`config.mk`:
```
export PLATFORM = asap7
export DESIGN_NAME = case_preserving_stream_cipher_flat
export DESIGN_NICKNAME = d
export VERILOG_FILES = /design/src/rtl/case_preserving_stream_cipher_pkg.sv /design/src/rtl/case_preserving_stream_cipher_if.sv /design/src/rtl/case_preserving_stream_cipher_shift_unit.sv /design/src/rtl/case_preserving_stream_cipher.sv /design/src/flat_wrapper.sv
export SDC_FILE = /design/constraint.sdc
export NUM_CORES = 1
export LEC_CHECK = 0
export BUFFER_PORTS_ARGS = -buffer_cell BUFx3_ASAP7_75t_R
export CAP_MARGIN = 10
export CORE_ASPECT_RATIO = 0.9
export CORE_MARGIN = 2
export CORE_UTILIZATION = 30
export CORNER = WC
export CTS_CLUSTER_DIAMETER = 15
export DETAILED_ROUTE_END_ITERATION = 10
export HOLD_SLACK_MARGIN = 8.0
export MAX_ROUTING_LAYER = M5
export PLACE_DENSITY = 0.46
export SLEW_MARGIN = 20
export SYNTH_ARGS = -nofsm -noshare
export SYNTH_HDL_FRONTEND = slang
export SYNTH_SLANG_ARGS = --single-unit
```
`constraint.sdc`:
```
# times in ps, capacitances in fF
create_clock -name clk -period 1390 [get_ports clk]
set_input_delay 69.5 -clock clk [delete_from_list [all_inputs] [get_ports clk]]
set_output_delay 69.5 -clock clk [all_outputs]
set_load 2 [all_outputs]
```
`src/rtl/case_preserving_stream_cipher_pkg.sv`:
```
// Shared constants and enumerations for the case-preserving stream cipher.
package case_preserving_stream_cipher_pkg;

  localparam logic [7:0] ASCII_UA = 8'h41;
  localparam logic [7:0] ASCII_UZ = 8'h5A;
  localparam logic [7:0] ASCII_LA = 8'h61;
  localparam logic [7:0] ASCII_LZ = 8'h7A;
  localparam logic [7:0] CASE_OFS = 8'd32;
  localparam logic [5:0] ALPHA_N  = 6'd26;

  typedef enum logic {
    MODE_ENC = 1'b0,
    MODE_DEC = 1'b1
  } mode_e;

  typedef enum logic {
    ST_IDLE = 1'b0,
    ST_RUN  = 1'b1
  } state_e;

endpackage

```
`src/rtl/case_preserving_stream_cipher_if.sv`:
```
// Byte stream in/out bundle: upstream valid/ready and downstream valid/ready.
interface case_preserving_stream_cipher_if;

  logic       s_valid;
  logic       s_ready;
  logic [7:0] s_data;
  logic       s_last;
  logic       m_valid;
  logic       m_ready;
  logic [7:0] m_data;
  logic       m_last;

  // Traffic generator / consumer side
  modport master (
    output s_valid, s_data, s_last, m_ready,
    input  s_ready, m_valid, m_data, m_last
  );

  // Cipher engine side
  modport slave (
    input  s_valid, s_data, s_last, m_ready,
    output s_ready, m_valid, m_data, m_last
  );

endinterface

```
`src/rtl/case_preserving_stream_cipher_shift_unit.sv`:
```
// Combinational Vigenere shift of one ASCII byte; keeps letter case, passes non-letters.
module case_preserving_stream_cipher_shift_unit
  import case_preserving_stream_cipher_pkg::*;
(
  input  logic [7:0] in_byte,
  input  logic [7:0] key_byte,   // always an uppercase letter
  input  mode_e      mode,
  output logic [7:0] out_byte,
  output logic       is_alpha
);

  logic       is_up;
  logic       is_lo;
  logic [7:0] up_byte;
  logic [5:0] p;
  logic [5:0] k;
  logic [5:0] sum;

  // Fold to uppercase, add/subtract key offset mod 26, restore case
  always_comb begin
    is_up    = (in_byte >= ASCII_UA) && (in_byte <= ASCII_UZ);
    is_lo    = (in_byte >= ASCII_LA) && (in_byte <= ASCII_LZ);
    is_alpha = is_up || is_lo;
    up_byte  = is_lo ? (in_byte - CASE_OFS) : in_byte;
    p        = 6'(up_byte - ASCII_UA);
    k        = 6'(key_byte - ASCII_UA);
    sum      = (mode == MODE_DEC) ? (p + ALPHA_N - k) : (p + k);
    // Both operands are below 26, so one conditional subtract suffices
    if (sum >= ALPHA_N) begin
      sum = sum - ALPHA_N;
    end
    out_byte = in_byte;
    if (is_alpha) begin
      out_byte = ASCII_UA + {2'b00, sum} + (is_lo ? CASE_OFS : 8'd0);
    end
  end

endmodule

```
`src/rtl/case_preserving_stream_cipher.sv`:
```
// Streaming Vigenere cipher: key registers, message FSM, key index and output register.
module case_preserving_stream_cipher
  import case_preserving_stream_cipher_pkg::*;
#(
  parameter int unsigned KEY_LEN = 7,
  parameter int unsigned IDX_W   = (KEY_LEN > 1) ? $clog2(KEY_LEN) : 1
) (
  input  logic                 clk,
  input  logic                 rst_n,
  input  logic                 key_wr_en,
  input  logic [IDX_W-1:0]     key_wr_idx,
  input  logic [7:0]           key_wr_data,
  output logic                 key_err,
  input  logic                 mode,
  case_preserving_stream_cipher_if.slave bus,
  output logic                 busy
);

  localparam logic [IDX_W:0]   KeyLenW = (IDX_W + 1)'(KEY_LEN);
  localparam logic [IDX_W-1:0] KeyLast = IDX_W'(KEY_LEN - 1);

  logic [7:0]       key_q [KEY_LEN];
  state_e           state_q, state_d;
  mode_e            mode_q, mode_d, cur_mode;
  logic [IDX_W-1:0] idx_q, idx_d;
  logic             key_err_q, key_err_d;
  logic             m_valid_q, m_last_q;
  logic [7:0]       m_data_q;

  logic             accept;
  logic [7:0]       cipher_byte;
  logic             byte_alpha;
  logic             key_up, key_lo, key_wr_ok;
  logic [7:0]       key_norm;

  assign bus.s_ready = !m_valid_q || bus.m_ready;
  assign accept      = bus.s_valid && bus.s_ready;
  assign bus.m_valid = m_valid_q;
  assign bus.m_data  = m_data_q;
  assign bus.m_last  = m_last_q;
  assign key_err     = key_err_q;
  assign busy        = (state_q == ST_RUN);

  // First beat of a message uses the live mode input; later beats use the latched one
  assign cur_mode = (state_q == ST_IDLE) ? mode_e'(mode) : mode_q;

  case_preserving_stream_cipher_shift_unit u_shift (
    .in_byte  (bus.s_data),
    .key_byte (key_q[idx_q]),
    .mode     (cur_mode),
    .out_byte (cipher_byte),
    .is_alpha (byte_alpha)
  );

  // Key write qualification, normalisation to uppercase and sticky error
  always_comb begin
    key_up    = (key_wr_data >= ASCII_UA) && (key_wr_data <= ASCII_UZ);
    key_lo    = (key_wr_data >= ASCII_LA) && (key_wr_data <= ASCII_LZ);
    key_wr_ok = key_wr_en && (state_q == ST_IDLE) && !accept && ({1'b0, key_wr_idx} < KeyLenW);
    key_norm  = ASCII_UA;
    if (key_up) begin
      key_norm = key_wr_data;
    end else if (key_lo) begin
      key_norm = key_wr_data - CASE_OFS;
    end
    key_err_d = key_err_q;
    if (key_wr_en && (!key_wr_ok || !(key_up || key_lo))) begin
      key_err_d = 1'b1;
    end
  end

  // Message FSM next state, mode latch and key index advance/clear
  always_comb begin
    state_d = state_q;
    mode_d  = mode_q;
    idx_d   = idx_q;
    unique case (state_q)
      ST_IDLE: begin
        if (accept) begin
          mode_d = mode_e'(mode);
          if (!bus.s_last) begin
            state_d = ST_RUN;
          end
        end
      end
      ST_RUN: begin
        if (accept && bus.s_last) begin
          state_d = ST_IDLE;
        end
      end
      default: state_d = ST_IDLE;
    endcase
    if (accept) begin
      if (bus.s_last) begin
        idx_d = '0;
      end else if (byte_alpha) begin
        idx_d = (idx_q == KeyLast) ? '0 : idx_q + 1'b1;
      end
    end
  end

  // Control state registers
  always_ff @(posedge clk) begin
    if (!rst_n) begin
      state_q   <= ST_IDLE;
      mode_q    <= MODE_ENC;
      idx_q     <= '0;
      key_err_q <= 1'b0;
    end else begin
      state_q   <= state_d;
      mode_q    <= mode_d;
      idx_q     <= idx_d;
      key_err_q <= key_err_d;
    end
  end

  // Key storage; "A" in every slot makes the cipher an identity
  always_ff @(posedge clk) begin
    for (int unsigned i = 0; i < KEY_LEN; i++) begin
      if (!rst_n) begin
        key_q[i] <= ASCII_UA;
      end else if (key_wr_ok && (key_wr_idx == IDX_W'(i))) begin
        key_q[i] <= key_norm;
      end
    end
  end

  // Single output register; holds while the sink stalls
  always_ff @(posedge clk) begin
    if (!rst_n) begin
      m_valid_q <= 1'b0;
      m_data_q  <= 8'd0;
      m_last_q  <= 1'b0;
    end else if (accept) begin
      m_valid_q <= 1'b1;
      m_data_q  <= cipher_byte;
      m_last_q  <= bus.s_last;
    end else if (bus.m_ready) begin
      m_valid_q <= 1'b0;
    end
  end

endmodule

```
`src/flat_wrapper.sv`:
```
// flat-port wrapper written by rule: the top's interface ports become plain ports
module case_preserving_stream_cipher_flat import case_preserving_stream_cipher_pkg::*;
#(
  parameter int unsigned KEY_LEN = 7,
  parameter int unsigned IDX_W   = (KEY_LEN > 1) ? $clog2(KEY_LEN) : 1
)
  (clk, rst_n, key_wr_en, key_wr_idx, key_wr_data, key_err, mode, busy, bus_s_valid, bus_s_data, bus_s_last, bus_m_ready, bus_s_ready, bus_m_valid, bus_m_data, bus_m_last);
  case_preserving_stream_cipher_if bus_i ();
  input  logic clk;
  input  logic rst_n;
  input  logic key_wr_en;
  input  logic [IDX_W-1:0] key_wr_idx;
  input  logic [7:0] key_wr_data;
  output logic key_err;
  input  logic mode;
  output logic busy;
  input wire logic [$bits(bus_i.s_valid)-1:0] bus_s_valid;
  input wire logic [$bits(bus_i.s_data)-1:0] bus_s_data;
  input wire logic [$bits(bus_i.s_last)-1:0] bus_s_last;
  input wire logic [$bits(bus_i.m_ready)-1:0] bus_m_ready;
  output wire logic [$bits(bus_i.s_ready)-1:0] bus_s_ready;
  output wire logic [$bits(bus_i.m_valid)-1:0] bus_m_valid;
  output wire logic [$bits(bus_i.m_data)-1:0] bus_m_data;
  output wire logic [$bits(bus_i.m_last)-1:0] bus_m_last;
  assign bus_i.s_valid = bus_s_valid;
  assign bus_i.s_data = bus_s_data;
  assign bus_i.s_last = bus_s_last;
  assign bus_i.m_ready = bus_m_ready;
  assign bus_s_ready = bus_i.s_ready;
  assign bus_m_valid = bus_i.m_valid;
  assign bus_m_data = bus_i.m_data;
  assign bus_m_last = bus_i.m_last;
  case_preserving_stream_cipher #(.KEY_LEN(KEY_LEN), .IDX_W(IDX_W)) u_core (.clk(clk), .rst_n(rst_n), .key_wr_en(key_wr_en), .key_wr_idx(key_wr_idx), .key_wr_data(key_wr_data), .key_err(key_err), .mode(mode), .bus(bus_i), .busy(busy));
endmodule
```
==> results.cfg, run 1 <==
[power_and_ir_drop]
pwr-share-seq = 0.451
total_power_uw = 83.1
intPower_uw = 56.3
p_comb_frac = 0.338
p_leak_nw = 769
p_per_area_mw_per_mm2 = 1310
p_clk_frac = 0.212
irDropWorstVdd_mv = 0.444
swShare = 0.313
p_switching_uw = 26.0

[layout]
final_area_um2 = 63.3
syn2layout_area_growth_pct = 8.63
nNetsFinal = 553
layout-drive-gt1-share = 0.294
n_antenna_cell = 0
fillers = 934

[clock_network]
numCtsBuffers = 5
cts-htree-levels = 2
cts_setup_buffers = 0
post_cts_resized = 0
ctsHoldBuffers = 0
cts.clk_slew.worst_paths_ps = 43
clock_path_buffers = 2
insertion_delay_ps = 87
cts.sinks = 54
cts-root-buf = BUFx4
cts_tree = built

[detailed_routing]
drt-vias-per-instance = 6.97
first_pass_iters = 4
drc = 0
wire_per_inst_um = 2.10
vias = 4322
drt_wl_total_um = 1300
antenna_left = 0
drtIter0Drc = 108

[die]
core_area_um2 = 190
die_w_um = 18.7
rows = 48
die_area_um2 = 322
ioPinCount = 39
start_util = 0.307
die-height_um = 17.2

[timing]
rsz0062_at_grt = no
hold_violations = 0
maxSlewViolCount = 0
period_share = 0.845
fin_crit_ps = 1175
timing.slew.headroom = 0.450
tns_ps = 0
skew_ps = 5.86
tightest_slew_ps = 176
setup_violations = 0
fmax_mhz = 851

[grt]
overflow = 0
grt_pass1_vias = 3967
grt_max_degree = 49
grt_pass1_wl_um = 2050
track_usage = 0.0631

[logic_synthesis]
synth_fa_ha_area_frac = 0.0208
synth_comb_area_leader = simple AND/OR/NAND/NOR gates
ys_seq_elements = 54
synthCells = 498
async_flop_share = 0
syn_area_per_cell_um2 = 0.117
synth-compound-area-share = 0.265
yosys.area_share.simple = 0.290
synthFlopType = DFFHQNx1
synth.distinct_cells = 42
syn_area_um2 = 58.3
syn_nets = 528
ys_seq_area_frac = 0.270
ys_warn_count = 2
synth_xor_area_frac = 0.0695

[critical_path]
r2r_cells = 19
cp-end-kind = flop
start_kind = flop
arrival_ps = 1241
crit_fanout = 13
criticalPathCategory = flop to flop
r2r_slack_ps = 215
r2r_end = u_core.bus.m_data[2]$_SDFFE_PN0P_
worstPathRequired_ps = 1455

[hold_path]
hold_path_depth = 3
min_to = u_core.bus.m_valid$_SDFFE_PN0P_
hold_class = input pin to flop
min_from = bus_s_valid

[placed_design]
port_buffers = 37
place_congestion = 0.575
placed_area_um2 = 62.6
hpwl_um = 1030

[outcome]
status = finished, final reports clean

[flow_run]
drv_cap = 0
==> layer usage <==
| layer | share of wire | vias up | track usage | routed length (µm) |
|---|---|---|---|---|
| M7 | 0 | - | - | 0 |
| M6 | 0 | 0 | - | 0 |
| M5 | 0.022 | 0 | 0.0114 | 29 |
| M4 | 0.057 | 32 | 0.0107 | 74 |
| M3 | 0.45 | 168 | 0.0880 | 591 |
| M2 | 0.46 | 2366 | 0.126 | 603 |
| M1 | - | 1756 | - | - |
==> stage by stage <==
| stage | std cells | setup slack (ps) | utilization | hold WS (ps) |
|---|---|---|---|---|
| after global placement | 612 | 221 | 0.330 | 79.2 |
| after global routing | 620 | 161 | 0.334 | 10.1 |
| after CTS | 620 | 211 | 0.334 | 10.6 |
| after floorplan | 498 | 337 | - | 76.3 |
| final | 620 | 215 | 0.334 | 15.0 |
| after detailed placement | 612 | 217 | 0.330 | 79.2 |
==> power by group through the flow <==
stage / sequential (mW) / combinational, mW / clock, mW
2_1_floorplan: 0.0389 / 0.0235 / 0
3_3_place_gp: 0.0390 / 0.0280 / 0
3_5_place_dp: 0.0390 / 0.0281 / 0
4_1_cts: 0.0374 / 0.0282 / 0.0180
5_1_grt: 0.0375 / 0.0295 / 0.0190
6_report: 0.0374 / 0.0280 / 0.0176
==> cell type report <==
cell class | count | area, µm² | area share
clock inverters | 1 | 0.0729 | 0.00115
flip-flops and latches | 54 | 15.7 | 0.249
multi-input cells | 353 | 37.6 | 0.594
clock buffers | 7 | 0.656 | 0.0104
repair buffers | 38 | 3.31 | 0.0523
well taps | 96 | 2.80 | 0.0442
inverters | 71 | 3.13 | 0.0495
==> placed cells by master, fill, tap and decap left out, drive strengths merged <==
cell,n
AND2,34
AND3,61
AND4,7
AO21,55
AO211,2
AO22,5
AO221,2
AO222,1
AO32,4
AOI21,16
AOI211,5
AOI22,5
AOI221,1
BUF,45
DFFHQN,54
FA,4
INV,72
MAJ,3
NAND2,27
NAND3,3
NOR2,11
NOR3,3
OA21,14
OA211,15
OA221,1
OA222,1
OA31,1
OAI21,7
OAI22,2
OR2,10
OR3,20
OR4,6
OR5,2
XNOR2,17
XOR2,8
==> worst max path at each step <==
stage          cells after the start                                 to
2_1_floorplan                     22  u_core.bus.m_data[2]$_SDFFE_PN0P_
3_3_place_gp                      19  u_core.bus.m_data[2]$_SDFFE_PN0P_
3_5_place_dp                      19  u_core.bus.m_data[2]$_SDFFE_PN0P_
4_1_cts                           19  u_core.bus.m_data[2]$_SDFFE_PN0P_
5_1_grt                           19  u_core.bus.m_data[2]$_SDFFE_PN0P_
6_report                          19  u_core.bus.m_data[2]$_SDFFE_PN0P_
==> synthesized netlist by cell type, types with 2 or more instances <==
master / n / area, µm²
AO22x1: 5 / 0.656
NAND3x1: 3 / 0.481
OR2x2: 10 / 0.875
AO211x2: 2 / 0.467
AO32x1: 4 / 0.467
OAI22x1: 2 / 0.292
XNOR2x1: 2 / 0.350
XOR2x2: 7 / 1.12
AND3x1: 61 / 5.34
AOI22x1: 5 / 0.729
DFFHQNx1: 54 / 15.7
AND4x1: 7 / 0.714
AND2x2: 34 / 2.97
OR4x1: 6 / 0.612
BUFx2: 16 / 1.17
NOR2x1: 11 / 0.962
INVx1: 69 / 3.02
OA211x2: 15 / 1.75
AO21x1: 55 / 4.81
OA21x2: 14 / 1.43
XNOR2x2: 15 / 2.41
AOI21x1: 16 / 1.87
OR3x1: 20 / 1.75
MAJx2: 3 / 0.394
NAND2x2: 2 / 0.292
BUFx6f: 2 / 0.292
AOI211x1: 5 / 0.875
NOR3x1: 3 / 0.481
OR5x1: 2 / 0.233
AO221x1: 2 / 0.292
FAx1: 4 / 0.816
NAND2x1: 25 / 2.19
INVx2: 2 / 0.117
OAI21x1: 7 / 0.816
==> critical path, stage by stage (launching register included) <==
cell      delay (ps)
DFFHQNx1         142
BUFx2             79
AND2x2            43
AO21x1            42
AOI22x1           35
AO22x1            77
XNOR2x2           78
XNOR2x2           46
FAx1              73
INVx1             53
NAND2x1           34
OA221x2           41
AND4x1            56
NOR2x1            25
OR4x1             73
AND3x1            70
OR3x1             59
OA211x2           56
OAI21x1           26
AO32x1            41
==> registers in the layout (all words and copies together), names as in the netlist, named ones only <==
signal	cells
u_core.bus.m_last	1
u_core.key_err	1
u_core.idx_q	3
u_core.mode_q	1
u_core.busy	1
u_core.bus.m_valid	1
u_core.bus.m_data	8
u_core.key_q	35
==> logic make-up (layout without fill, tap and decap cells) <==
logic type | count (synthesis) | in the layout
XOR/XNOR | 25 | 25
buffers and inverters | 91 | 117
adder cells (fa/ha/maj) | 7 | 7
flip-flops | 54 | 54
AO/OA/AOI/OAI | 137 | 137
AND/OR/NAND/NOR | 184 | 184
Note: power is estimated with default switching activity, not from simulation.
==> run 2: changes to the inputs <==
Settings changed: ABC_AREA set to 1, PLACE_DENSITY 0.46 to 0.47.
Clock period 1390 ps to 1000 ps, I/O delays scaled along.
==> run 2 against run 1 <==
Clock power is 84% higher. Clock-buffer cell count unchanged. Sequential share of layout area decreased by 0.39 points. Critical endpoint is now u_core.bus.m_data[6]$_SDFFE_PN0P_.
==> results.cfg, run 2 <==
[logic_synthesis]
synthCells = 517
syn_area_um2 = 58.9
syn_nets = 547
ys_seq_elements = 54
synth.most_common_cell = INVx1
yosysTopAreaCell = DFFHQNx1
ys_seq_area_frac = 0.267
synthFlopType = DFFHQNx1
async_flop_share = 0
ys_top_cells_by_count = INVx1, DFFHQNx1, OAI21x1
synth.distinct_cells = 39
syn_area_per_cell_um2 = 0.114
synth_top_cell_area_share = 0.267
ys_warn_count = 2
synth_area_leaders = DFFHQNx1, INVx1, OAI21x1

[detailed_routing]
drt_wl_total_um = 1140
antenna_left = 0
wl_m4_um = 55
m2_length_um = 477
vias = 4060
drt-vias-per-instance = 6.35
first_pass_iters = 3
drc = 0
drtIter0Drc = 57
wl_m3_um = 570
wire_per_inst_um = 1.78

[critical_path]
r2r_cells = 22
r2r_end = u_core.bus.m_data[6]$_SDFFE_PN0P_
criticalPathCategory = flop to flop
worstPathRequired_ps = 1066
r2r_slack_ps = 46
cp-end-kind = flop
arrival_ps = 1019
start_kind = flop
crit_fanout = 6

[clock_network]
cts.clk_slew.worst_paths_ps = 46
cts.sinks = 54
numCtsBuffers = 5
cts-htree-levels = 2
cts_tree = built
cts-root-buf = BUFx4
insertion_delay_ps = 88
clock_path_buffers = 2

[layout]
final_area_um2 = 64.4
largest_register_ffs = 35
nNetsFinal = 572
top_register = u_core.key_q
post-route-util = 0.338
final_common_cell = INVx1
layout-drive-gt1-share = 0.291
final_cell_mix = INVx1, DFFHQNx1, BUFx3
syn2layout_area_growth_pct = 9.26
n_antenna_cell = 0

[placed_design]
placed_area_um2 = 61.8
pre_cts_ws_ps = -11.0
port_buffers = 37
hpwl_um = 942
place_congestion = 0.609

[flow_run]
drv_cap = 0

[hold_path]
min_from = bus_s_data[6]
hold_path_depth = 4
min_to = u_core.bus.m_data[6]$_SDFFE_PN0P_
hold_class = input pin to flop

[timing]
hold_violations = 0
timing.slew.headroom = 0.557
period_share = 0.954
fin_crit_ps = 954
skew_ps = 6.22
tightest_slew_ps = 142
rsz0062_at_grt = no
maxSlewViolCount = 0
setup_slack_ps = 46.2
setup_violations = 0
fmax_mhz = 1050
tns_ps = 0

[die]
rows = 48
die-height_um = 17.3
die_w_um = 18.8
start_util = 0.309
ioPinCount = 39
core_area_um2 = 190
die_area_um2 = 325

[outcome]
status = finished, final reports clean

[power_and_ir_drop]
total_power_uw = 146
irDropWorstVdd_mv = 0.649
p_leak_nw = 755
p_per_area_mw_per_mm2 = 2260

[grt]
overflow = 0
grt_max_degree = 24
track_usage = 0.0574
grt_pass1_vias = 3883
grt_pass1_wl_um = 1860
==> run 2: how the worst max path moves through the flow <==
stage / endpoint / start / cells after the start / slack (ps)
after global routing: u_core.bus.m_data[6]$_SDFFE_PN0P_ / flop / 22 / 0.3
after global placement: u_core.bus.m_data[6]$_SDFFE_PN0P_ / flop / 21 / -1
after CTS: u_core.bus.m_data[6]$_SDFFE_PN0P_ / flop / 22 / 5
final: u_core.bus.m_data[6]$_SDFFE_PN0P_ / flop / 22 / 46
after floorplan: u_core.bus.m_data[6]$_SDFFE_PN0P_ / flop / 21 / 47
after detailed placement: u_core.bus.m_data[6]$_SDFFE_PN0P_ / flop / 21 / -11
==> run 2: cell families after synthesis <==
group / Yosys count / synth area share
AO/OA/AOI/OAI: 160 / 0.308
XOR/XNOR: 18 / 0.0493
adder cells (fa/ha/maj): 6 / 0.0183
buffers and inverters: 157 / 0.150
flip-flops: 54 / 0.267
AND/OR/NAND/NOR: 122 / 0.207
==> run 2: repair_timing <==
action	4_1_cts	5_1_grt
endpoints found under the setup margin	4	6
pin swaps	3	4
gates resized for setup	2	6
endpoints found under the hold margin	36	0
hold buffers	9	0
setup buffers	3	5
==> run 2: where the power goes <==
part           switching [mW]  internal, mW
combinational          0.0351        0.0254
sequential           0.000746        0.0514
clock                  0.0163        0.0160
==> run 2: metal layers <==
layer | up-vias | global-route usage | part of all wire
M7 | - | - | 0
M6 | 0 | - | 0
M5 | 0 | 0.0131 | 0.033
M4 | 36 | 0.0126 | 0.048
M3 | 122 | 0.0891 | 0.50
M2 | 2201 | 0.0987 | 0.42
M1 | 1701 | - | -
==> run 2: worst max-delay path, cell delays in order, from the launching register on <==
cell and delay (ps):
DFFHQNx1 107, INVx4 36, BUFx3 45, NOR2x1 20, OAI21x1 25, NAND2x1 20
OAI21x1 21, INVx1 29, XOR2x2 73, XOR2x2 52, FAx1 53, FAx1 98
NOR2x1 36, OAI21x1 39, INVx1 25, OAI21x1 26, AND3x1 52, NOR2x1 33
NAND2x1 37, NOR2x2 30, AOI21x1 30, NAND2x1 19, AOI21x1 19
==> run 2: layout make-up <==
class	count	area, µm²
fillers	948	126
multi-input cells	306	34.4
flip-flops and latches	54	15.7
inverters	115	5.21
repair buffers	60	5.10
well taps	96	2.80
clock buffers	7	1.02
clock inverters	1	0.0729
==> run 2: stage by stage <==
| step | std cells | hold slack [ps] |
|---|---|---|
| finish | 639 | 14.3 |
| global route | 639 | 11.0 |
| global placement | 614 | 79.3 |
| detailed placement | 614 | 79.6 |
| CTS | 634 | 10.8 |
| floorplan | 517 | 63.7 |
==> run 3: changes to the inputs <==
Settings changed: CELL_PAD_IN_SITES_DETAIL_PLACEMENT set to 1, CELL_PAD_IN_SITES_GLOBAL_PLACEMENT set to 1, PLACE_DENSITY 0.47 to 0.56.
Clock period 1000 ps to 1160 ps, I/O delays scaled along.
==> run 3 against run 2 <==
Critical path depth is 1 lower. Routed wire length increased by 6.5%. Combinational power decreased by 16%. Critical endpoint unchanged. First-iteration DRC count grew 35%. Via count is 0.17% lower. Register-to-register slack better by 52 ps. Utilization is 0.65 points lower. Clock-buffer cell count unchanged. Cell count shrank 2.5%. Non-clock buffer count decreased by 16. Worst hold slack worse by 1.5 ps. Sequential share of layout area rose by 0.48 points.
==> results.cfg, run 3 (synthesis results as in run 2) <==
[die]
core_area_um2 = 190
die_w_um = 18.8
ioPinCount = 39
rows = 48
die-height_um = 17.3
start_util = 0.309
die_area_um2 = 325

[timing]
setup_violations = 0
tightest_slew_ps = 172
fin_crit_ps = 1062
tns_ps = 0
timing.slew.headroom = 0.464
hold_violations = 0
period_share = 0.915
maxSlewViolCount = 0
fmax_mhz = 942
rsz0062_at_grt = no
setup_slack_ps = 98.3
skew_ps = 6.21

[power_and_ir_drop]
irDropWorstVdd_mv = 0.546
p_clk_frac = 0.244
p_switching_uw = 45.8
swShare = 0.359
p_per_area_mw_per_mm2 = 2020
p_leak_nw = 729
intPower_uw = 81.1
p_comb_frac = 0.402
pwr-share-seq = 0.353

[clock_network]
insertion_delay_ps = 89
clock_path_buffers = 2
post_cts_resized = 0
cts-root-buf = BUFx4
ctsHoldBuffers = 2
cts-htree-levels = 2
cts_setup_buffers = 0
cts.clk_slew.worst_paths_ps = 49
numCtsBuffers = 5
cts.sinks = 54
cts_tree = built

[placed_design]
place_congestion = 0.603
placed_area_um2 = 61.5
hpwl_um = 998
pre_cts_ws_ps = 101
port_buffers = 37

[layout]
syn2layout_area_growth_pct = 7.15
final_cell_mix = INVx1, DFFHQNx1, OAI21x1, BUFx3, AOI21x1
layout-drive-gt1-share = 0.268
n_antenna_cell = 0
fillers = 1138
final_area_um2 = 63.1
final_common_cell = INVx1
nNetsFinal = 556
largest_register_ffs = 35
top_register = u_core.key_q

[grt]
grt_pass1_vias = 4044
overflow = 0
grt_max_degree = 24
track_usage = 0.0601
grt_pass1_wl_um = 1940

[hold_path]
hold_class = input pin to flop

[detailed_routing]
drtIter0Drc = 77
antenna_left = 0
first_pass_iters = 4
wl_m4_um = 54
drt_wl_total_um = 1210
drc = 0
wl_m3_um = 589
m2_length_um = 516
vias = 4053
drt-vias-per-instance = 6.51
top_layer = M5
wire_per_inst_um = 1.95

[critical_path]
crit_fanout = 14
worstPathRequired_ps = 1226
arrival_ps = 1128
cp-end-kind = flop
start_kind = flop
criticalPathCategory = flop to flop
r2r_slack_ps = 98

[flow_run]
drv_cap = 0

[outcome]
status = finished, final reports clean
==> run 3: cell count changes in the layout (fill, tap and decap cells not counted), sizes merged <==
cell,delta
BUF,-16
==> run 3: cell type report <==
cell class,count,area (µm²),share of cell area
Timing Repair Buffer,44,3.76,0.0596
Sequential cell,54,15.7,0.249
Tap cell,96,2.80,0.0444
Clock buffer,7,1.15,0.0182
Inverter,115,5.21,0.0825
Multi-Input combinational cell,306,34.4,0.544
Clock inverter,1,0.102,0.00162
==> run 3: final timing paths <==
check                              startpoint                                end  cells after the start
hold reg to reg   u_core.key_err$_SDFFE_PN0P_        u_core.key_err$_SDFFE_PN0P_                      1
setup / recovery                         flop  u_core.bus.m_data[6]$_SDFFE_PN0P_                     21
setup reg to reg                         flop  u_core.bus.m_data[6]$_SDFFE_PN0P_                     21
hold / removal                 key_wr_data[4]   u_core.key_q[1][4]$_SDFFCE_PN0P_                      2
==> run 3: per-stage QoR <==
stage / utilization / std cells / power (mW) / hold WS [ps]
final: 0.332 / 623 / 0.128 / 12.8
after global routing: 0.332 / 623 / 0.132 / 8.76
after CTS: 0.330 / 620 / 0.129 / 8.03
after detailed placement: 0.323 / 610 / 0.0987 / 79.6
after global placement: 0.323 / 610 / 0.0981 / 79.2
after floorplan: - / 517 / 0.0917 / 71.7
==> run 3: per-layer routing <==
metal / vias to the layer above / track usage
M1: 1670 / -
M2: 2237 / 0.103
M3: 105 / 0.0934
M4: 41 / 0.0117
M5: 0 / 0.0154
M6: 0 / -
M7: - / -
==> run 3: power by group through the flow <==
| stage | logic, mW | clock network [mW] | registers (mW) |
|---|---|---|---|
| after floorplan | 0.0447 | 0 | 0.0470 |
| after global placement | 0.0511 | 0 | 0.0470 |
| after detailed placement | 0.0516 | 0 | 0.0470 |
| after CTS | 0.0519 | 0.0317 | 0.0451 |
| after global routing | 0.0542 | 0.0330 | 0.0452 |
| final | 0.0514 | 0.0312 | 0.0451 |
==> run 3: worst max-delay path, stage by stage (launching register included) <==
cell	delay, ps
DFFHQNx1	118
BUFx3	72
INVx2	44
OAI21x1	27
OAI21x1	20
OAI21x1	56
INVx1	39
XOR2x2	76
XOR2x2	52
FAx1	53
FAx1	111
NOR2x1	42
OAI21x1	41
INVx1	28
OAI21x1	27
AND3x1	51
NOR2x1	33
NAND2x1	38
NOR2x2	31
AOI21x1	31
NAND2x1	20
AOI21x1	18
